==> src/rtl/key_entry_ctrl_if.sv <==
// Keypad-to-datapath bundle: scanner key inputs, expression handshake, display.
// Pure wiring; no latency of its own.
// calc_valid/calc_ready handshake; the key inputs cannot be stalled.
interface key_entry_ctrl_if #(
    parameter int DIGITS = 4
);
    logic                  key_en;
    logic [3:0]            key_value;
    logic                  calc_valid;
    logic                  calc_ready;
    logic [1:0]            calc_op;
    logic [4*DIGITS-1:0]   calc_a;
    logic [4*DIGITS-1:0]   calc_b;
    logic [4*DIGITS-1:0]   disp_bcd;
    logic                  disp_sel;
    logic                  key_drop;
    logic                  timeout;

    // master: scanner + datapath side; slave: the entry controller
    modport master (
        output key_en, key_value, calc_ready,
        input  calc_valid, calc_op, calc_a, calc_b, disp_bcd, disp_sel, key_drop, timeout
    );

    modport slave (
        input  key_en, key_value, calc_ready,
        output calc_valid, calc_op, calc_a, calc_b, disp_bcd, disp_sel, key_drop, timeout
    );
endinterface

==> src/rtl/key_entry_ctrl.sv <==
// Keypad entry sequencer: edge-detects presses, builds BCD operands A/B and operator.
// A press updates state one cycle later; key_drop/timeout are one-cycle pulses.
// Holds calc_valid until calc_ready; presses while waiting are dropped. Idle timer: KEY_ENTRY_TIMEOUT_EN.
module key_entry_ctrl #(
    parameter int DIGITS  = 4,
    parameter int TIMEOUT = 1000
) (
    input  logic            clk_slow,
    input  logic            rst,
    key_entry_ctrl_if.slave bus
);
    localparam int W  = 4 * DIGITS;
    localparam int NW = $clog2(DIGITS + 1);
    localparam logic [NW-1:0] NMAX = NW'(DIGITS);

    typedef logic [$clog2(TIMEOUT + 1)-1:0] cnt_t;

    typedef enum logic [1:0] {
        ENTER_A = 2'd0,
        ENTER_B = 2'd1,
        OUTPUT  = 2'd2
    } state_t;

    state_t          state_q, state_d;
    logic            en_q;
    logic [W-1:0]    a_q, a_d, b_q, b_d;
    logic [NW-1:0]   na_q, na_d, nb_q, nb_d;
    logic [1:0]      op_q, op_d;
    logic            drop_q, drop_d;

    logic            press;
    logic            is_digit, is_op, is_enter, is_del, is_zero;
    logic [1:0]      op_code;
    logic [W-1:0]    digit_ext;
    logic            expire;

    assign press     = bus.key_en & ~en_q;
    assign is_digit  = (bus.key_value <= 4'd9);
    assign is_enter  = (bus.key_value == 4'd13);
    assign is_del    = (bus.key_value == 4'd14);
    assign is_op     = ~is_digit & ~is_enter & ~is_del;
    assign is_zero   = (bus.key_value == 4'd0);
    assign digit_ext = W'(bus.key_value);

    // 10..12 map to 00..10 directly; 15 ('/') is the odd one out
    always_comb begin
        op_code = 2'b11;
        case (bus.key_value)
            4'd10:   op_code = 2'b00;
            4'd11:   op_code = 2'b01;
            4'd12:   op_code = 2'b10;
            default: op_code = 2'b11;
        endcase
    end

    always_comb begin
        state_d = state_q;
        a_d     = a_q;
        b_d     = b_q;
        na_d    = na_q;
        nb_d    = nb_q;
        op_d    = op_q;
        drop_d  = 1'b0;

        case (state_q)
            ENTER_A: begin
                if (press) begin
                    if (is_digit) begin
                        if (na_q == NMAX) begin
                            drop_d = 1'b1;
                        end else if (!(na_q == '0 && is_zero)) begin
                            a_d  = (a_q << 4) | digit_ext;
                            na_d = na_q + NW'(1);
                        end
                    end else if (is_del) begin
                        if (na_q != '0) begin
                            a_d  = a_q >> 4;
                            na_d = na_q - NW'(1);
                        end
                    end else if (is_op) begin
                        op_d    = op_code;
                        state_d = ENTER_B;
                    end
                end
            end

            ENTER_B: begin
                if (press) begin
                    if (is_digit) begin
                        if (nb_q == NMAX) begin
                            drop_d = 1'b1;
                        end else if (!(nb_q == '0 && is_zero)) begin
                            b_d  = (b_q << 4) | digit_ext;
                            nb_d = nb_q + NW'(1);
                        end
                    end else if (is_del) begin
                        if (nb_q != '0) begin
                            b_d  = b_q >> 4;
                            nb_d = nb_q - NW'(1);
                        end else begin
                            // empty B: backspace over the operator, A survives untouched
                            op_d    = 2'b00;
                            state_d = ENTER_A;
                        end
                    end else if (is_enter) begin
                        if (nb_q != '0) begin
                            state_d = OUTPUT;
                        end
                    end else if (nb_q == '0) begin
                        op_d = op_code;
                    end
                end
            end

            OUTPUT: begin
                if (press) begin
                    drop_d = 1'b1;
                end
                if (bus.calc_ready) begin
                    a_d     = '0;
                    b_d     = '0;
                    na_d    = '0;
                    nb_d    = '0;
                    state_d = ENTER_A;
                end
            end

            default: begin
                state_d = ENTER_A;
            end
        endcase

        if (expire) begin
            a_d     = '0;
            b_d     = '0;
            na_d    = '0;
            nb_d    = '0;
            state_d = ENTER_A;
        end
    end

    always_ff @(posedge clk_slow) begin
        if (rst) begin
            state_q <= ENTER_A;
            en_q    <= 1'b1;
            a_q     <= '0;
            b_q     <= '0;
            na_q    <= '0;
            nb_q    <= '0;
            op_q    <= 2'b00;
            drop_q  <= 1'b0;
        end else begin
            state_q <= state_d;
            en_q    <= bus.key_en;
            a_q     <= a_d;
            b_q     <= b_d;
            na_q    <= na_d;
            nb_q    <= nb_d;
            op_q    <= op_d;
            drop_q  <= drop_d;
        end
    end

`ifdef KEY_ENTRY_TIMEOUT_EN
    cnt_t  cnt_q, cnt_d;
    logic  counting;
    logic  tmo_q;

    assign counting = (state_q == ENTER_A && na_q != '0) || (state_q == ENTER_B);
    // fires on the edge where the count steps onto TIMEOUT-1; a press in that cycle wins
    assign expire   = counting && !press && ((int'(cnt_q) + 1) == (TIMEOUT - 1));

    always_comb begin
        cnt_d = cnt_q;
        if (press || expire || (state_d == ENTER_A && state_q != ENTER_A)) begin
            cnt_d = '0;
        end else if (counting) begin
            cnt_d = cnt_q + cnt_t'(1);
        end
    end

    always_ff @(posedge clk_slow) begin
        if (rst) begin
            cnt_q <= '0;
            tmo_q <= 1'b0;
        end else begin
            cnt_q <= cnt_d;
            tmo_q <= expire;
        end
    end

    assign bus.timeout = tmo_q;
`else
    assign expire      = 1'b0;
    assign bus.timeout = 1'b0;
`endif

    assign bus.calc_valid = (state_q == OUTPUT);
    assign bus.calc_op    = op_q;
    assign bus.calc_a     = a_q;
    assign bus.calc_b     = b_q;
    assign bus.disp_bcd   = (state_q == ENTER_A) ? a_q : b_q;
    assign bus.disp_sel   = (state_q != ENTER_A);
    assign bus.key_drop   = drop_q;

endmodule

==> src/flat_wrapper.sv <==
// flat-port wrapper written by rule: the top's interface ports become plain ports
module key_entry_ctrl_flat 
#(
    parameter int DIGITS  = 4,
    parameter int TIMEOUT = 1000
)
  (clk_slow, rst, bus_key_en, bus_key_value, bus_calc_ready, bus_calc_valid, bus_calc_op, bus_calc_a, bus_calc_b, bus_disp_bcd, bus_disp_sel, bus_key_drop, bus_timeout);
  key_entry_ctrl_if #(.DIGITS(DIGITS)) bus_i ();
  input  logic clk_slow;
  input  logic rst;
  input wire logic [$bits(bus_i.key_en)-1:0] bus_key_en;
  input wire logic [$bits(bus_i.key_value)-1:0] bus_key_value;
  input wire logic [$bits(bus_i.calc_ready)-1:0] bus_calc_ready;
  output wire logic [$bits(bus_i.calc_valid)-1:0] bus_calc_valid;
  output wire logic [$bits(bus_i.calc_op)-1:0] bus_calc_op;
  output wire logic [$bits(bus_i.calc_a)-1:0] bus_calc_a;
  output wire logic [$bits(bus_i.calc_b)-1:0] bus_calc_b;
  output wire logic [$bits(bus_i.disp_bcd)-1:0] bus_disp_bcd;
  output wire logic [$bits(bus_i.disp_sel)-1:0] bus_disp_sel;
  output wire logic [$bits(bus_i.key_drop)-1:0] bus_key_drop;
  output wire logic [$bits(bus_i.timeout)-1:0] bus_timeout;
  assign bus_i.key_en = bus_key_en;
  assign bus_i.key_value = bus_key_value;
  assign bus_i.calc_ready = bus_calc_ready;
  assign bus_calc_valid = bus_i.calc_valid;
  assign bus_calc_op = bus_i.calc_op;
  assign bus_calc_a = bus_i.calc_a;
  assign bus_calc_b = bus_i.calc_b;
  assign bus_disp_bcd = bus_i.disp_bcd;
  assign bus_disp_sel = bus_i.disp_sel;
  assign bus_key_drop = bus_i.key_drop;
  assign bus_timeout = bus_i.timeout;
  key_entry_ctrl #(.DIGITS(DIGITS), .TIMEOUT(TIMEOUT)) u_core (.clk_slow(clk_slow), .rst(rst), .bus(bus_i));
endmodule
==> config.mk <==
export PLATFORM = asap7
export DESIGN_NAME = key_entry_ctrl_flat
export DESIGN_NICKNAME = d
export VERILOG_FILES = /design/src/rtl/key_entry_ctrl_if.sv /design/src/rtl/key_entry_ctrl.sv /design/src/flat_wrapper.sv
export SDC_FILE = /design/constraint.sdc
export NUM_CORES = 1
export LEC_CHECK = 0
export BUFFER_PORTS_ARGS = -buffer_cell BUFx4_ASAP7_75t_R
export CORE_AREA = 2.5 2.5 11.7 11.9
export CORNER = BC
export DETAILED_ROUTE_END_ITERATION = 7
export DIE_AREA = 0 0 14.2 14.4
export HOLD_SLACK_MARGIN = 6.0
export PLACE_DENSITY = 0.77
export SLEW_MARGIN = 20
export SYNTH_ARGS = -nofsm -noshare
export SYNTH_HDL_FRONTEND = slang
export SYNTH_SLANG_ARGS = --single-unit
export TNS_END_PERCENT = 20
==> constraint.sdc <==
# times in ps, capacitances in fF
create_clock -name clk_slow -period 222 [get_ports clk_slow]
set_input_delay 44.4 -clock clk_slow [delete_from_list [all_inputs] [get_ports clk_slow]]
set_output_delay 44.4 -clock clk_slow [all_outputs]
set_load 0.5 [all_outputs]
==> results.json <==
{
  "max_freq_ghz": 4.33,
  "crit_slowest_cell": "DFFHQNx1",
  "most-common-layout-cells": "BUFx4 (51), INVx1 (46), OA211x2 (45), DFFHQNx1 (43)",
  "maxSlewHeadroom": 0.849,
  "p_switching_uw": 179,
  "p_comb_frac": 0.233,
  "rsz0062_at_grt": "true",
  "use_m2": 0.137,
  "fillers": 425,
  "worstSetupPathType": "reg2out",
  "netlist_instances": 359,
  "die-area_um2": 204,
  "grt_use_m4": 0.0263,
  "grt_pass1_wl_mm": 1.71,
  "initial_utilization": 0.500,
  "setup_ws_ps": -9.17,
  "pre_cts_ws_ps": -0.554,
  "overflow": 0,
  "drt-total-wl_mm": 1.09,
  "port-buffer-count": 60,
  "cp_top_family": "buffers and inverters",
  "swShare": 0.292,
  "status": "finished with violations",
  "grt_use_total": 0.0642,
  "p_clk_frac": 0.259,
  "cp.arrival_ps": 187,
  "start_kind": "flop",
  "crit_chain": "BUFx3 -> NAND2x2 -> BUFx12f -> NAND2x2 -> OA21x2 -> BUFx6f",
  "violations": "negative setup slack",
  "grtUsagem3": 0.128,
  "slew_viol_final": 0,
  "ys_ff_latch": 44,
  "ioPinCount": 62,
  "yosys_warnings": 1,
  "peakVddDrop_uv": 3400,
  "p_leak_uw": 0.0421,
  "fin_hold_ws_ps": 21.1,
  "grt_max_degree": 34,
  "cts_tree": "built",
  "path_max_fanout": 8,
  "synth.avg_cell_area_um2": 0.117,
  "dieHeight_um": 14.4,
  "final_common_cell": "BUFx4",
  "area_growth_pct": 27.9,
  "p_int_uw": 435,
  "drt_pre_antenna_iters": 4,
  "synth_top_area_share": 0.306,
  "min_period_ps": 231,
  "worst_slew_pin_slew_ps": 48.3,
  "cts-root-buf": "BUFx2",
  "htreeDepth": 2,
  "vias": 3565,
  "cp.required_ps": 178,
  "synth_seq_area_share": 0.306,
  "hp-class": "in2reg",
  "core_area_um2": 83.8,
  "end_kind": "primary output",
  "synth_top_cell_by_area": "DFFHQNx1",
  "synth_area_um2": 41.9,
  "skew_ps": 4.17,
  "rows": 34,
  "die_w_um": 14.2,
  "post-route-period-util": 1.04,
  "cts.clk_slew.worst_paths_ps": 33,
  "crit_buf_inv": 3,
  "wire_per_inst_um": 2.14,
  "place_inst": 494,
  "grt_pass1_vias": 3264,
  "dpl-instance-area_um2": 50.8,
  "final_area_um2": 53.6,
  "postRouteAntennaNets": 0,
  "cts_buffers": 5,
  "synth_area_leaders": "DFFHQNx1 (31%), OA211x2 (13%), NAND2x1 (11%)",
  "drc": 0,
  "place.gp.congestion": 0.566,
  "cap_violations": 0,
  "p_seq_frac": 0.508,
  "hold_viol_final": 0,
  "layout-drive-gt1-share": 0.532,
  "grt-busiest-layer": "M2",
  "finalPower_uw": 614,
  "cpPeakStageDelay_ps": 44,
  "place.detailed.hpwl_um": 798,
  "clockBufferDepth": 2,
  "finalNetCount": 449,
  "fin_cells": 510,
  "cpMostUsedCell": "NAND2x2",
  "ys_types": 33,
  "numClockSinks": 44,
  "power_density_nw_per_um2": 11500,
  "insertion_delay_ps": 43,
  "antenna_cells": 0,
  "syn-num-nets": 367,
  "drt_first_iter_violations": 146,
  "setup_violations": 16,
  "vias_per_cell": 6.99
}
-- sequential cells by signal (all words and copies together) (netlist names) --
register	cells
u_core.state_q	2
u_core.na_q	3
u_core.nb_q	3
u_core.bus.calc_b	16
u_core.bus.key_drop	1
u_core.bus.calc_op	2
u_core.bus.calc_a	16
u_core.en_q	1
-- Yosys cell counts --
cell / number
NOR3x1: 1
AOI221x1: 1
INVx1: 47
OAI21x1: 10
DFFHQNx1: 44
AO221x2: 1
XNOR2x2: 2
OR4x1: 14
OR2x2: 23
OA21x2: 25
NAND2x1: 51
XOR2x2: 1
AO32x1: 2
AOI21x1: 15
BUFx2: 20
OA22x2: 1
OR3x2: 1
OR3x1: 9
AO21x1: 8
NOR2x1: 5
AND3x1: 6
TIELOx1: 1
AND5x1: 1
AO221x1: 1
OA211x2: 45
BUFx6f: 7
AND2x2: 4
OR5x1: 1
INVx2: 1
NAND2x2: 1
BUFx3: 5
AND4x1: 4
NAND3x1: 1
-- power groups by stage --
stage                     Sequential, uW  Combinational [uW]  Clock (uW)
after floorplan                      323                94.1           0
after global placement               323                 134           0
after detailed placement             323                 135           0
after CTS                            312                 142         158
after global routing                 312                 149         166
final                                312                 143         159
-- area by class of cell --
class                      count  area, um^2  share of cell area
multi-input combinational    234        24.8               0.462
clock buffer                   6       0.481             0.00897
tie                            1      0.0437            0.000816
tap                           68        1.98              0.0370
timing repair buffer         107        11.2               0.209
inverter                      48        2.13              0.0397
clock inverter                 2       0.175             0.00326
sequential                    44        12.8               0.240
-- worst reg2reg max path: stages, from the launching register on --
cell	delay, ps
DFFHQNx2	54
BUFx3	22
AND2x2	17
OA211x2	28
OR3x2	27
BUFx6f	19
OR4x1	32
AOI21x1	9
-- worst paths after layout --
kind / cells after the start / to / startpoint / slack (ps)
worst max register to register: 7 / u_core.bus.calc_b[12]$_SDFFE_PP0P_ / u_core.state_q[1]$_SDFFE_PP0P_ / 2
worst min register to register: 2 / u_core.bus.calc_op[0]$_SDFFE_PP0P_ / u_core.bus.calc_op[0]$_SDFFE_PP0P_ / 46
worst min-delay path: 2 / u_core.en_q$_SDFF_PP1_ / bus_key_en / 21
worst max-delay path: 6 / bus_disp_bcd[12] / u_core.state_q[0]$_SDFFE_PP0P_ / -9
-- kinds of logic after synthesis --
kind of cell	after synthesis	share of synthesized area
buf+inv	80	0.120
simple gates	122	0.268
flops	44	0.306
other cells	1	0.00104
compound gates	109	0.294
xor+xnor	3	0.0115
-- per-stage QoR --
stage | TNS (ps) | util
6_report | -105 | 0.640
3_3_place_gp | 0 | 0.606
3_5_place_dp | -0.787 | 0.606
4_1_cts | -96.5 | 0.633
5_1_grt | -185 | 0.640
2_1_floorplan | 0 | -
-- routing by layer --
metal / share of wire / wire length (um) / vias up
M1: - / - / 1383
M2: 0.34 / 376 / 1900
M3: 0.49 / 531 / 238
M4: 0.13 / 141 / 44
M5: 0.039 / 43 / 0
M6: 0 / 0 / 0
M7: 0 / 0 / -
-- repair_timing --
| action | CTS | global route |
|---|---|---|
| resized for setup | 27 | 12 |
| pin swaps | 7 | 11 |
| gates cloned | 3 | 0 |
| setup buffers | 4 | 1 |
| hold buffers | 0 | 0 |
| setup endpoints to repair | 18 | 20 |
Power figures use the tool's default switching activity.
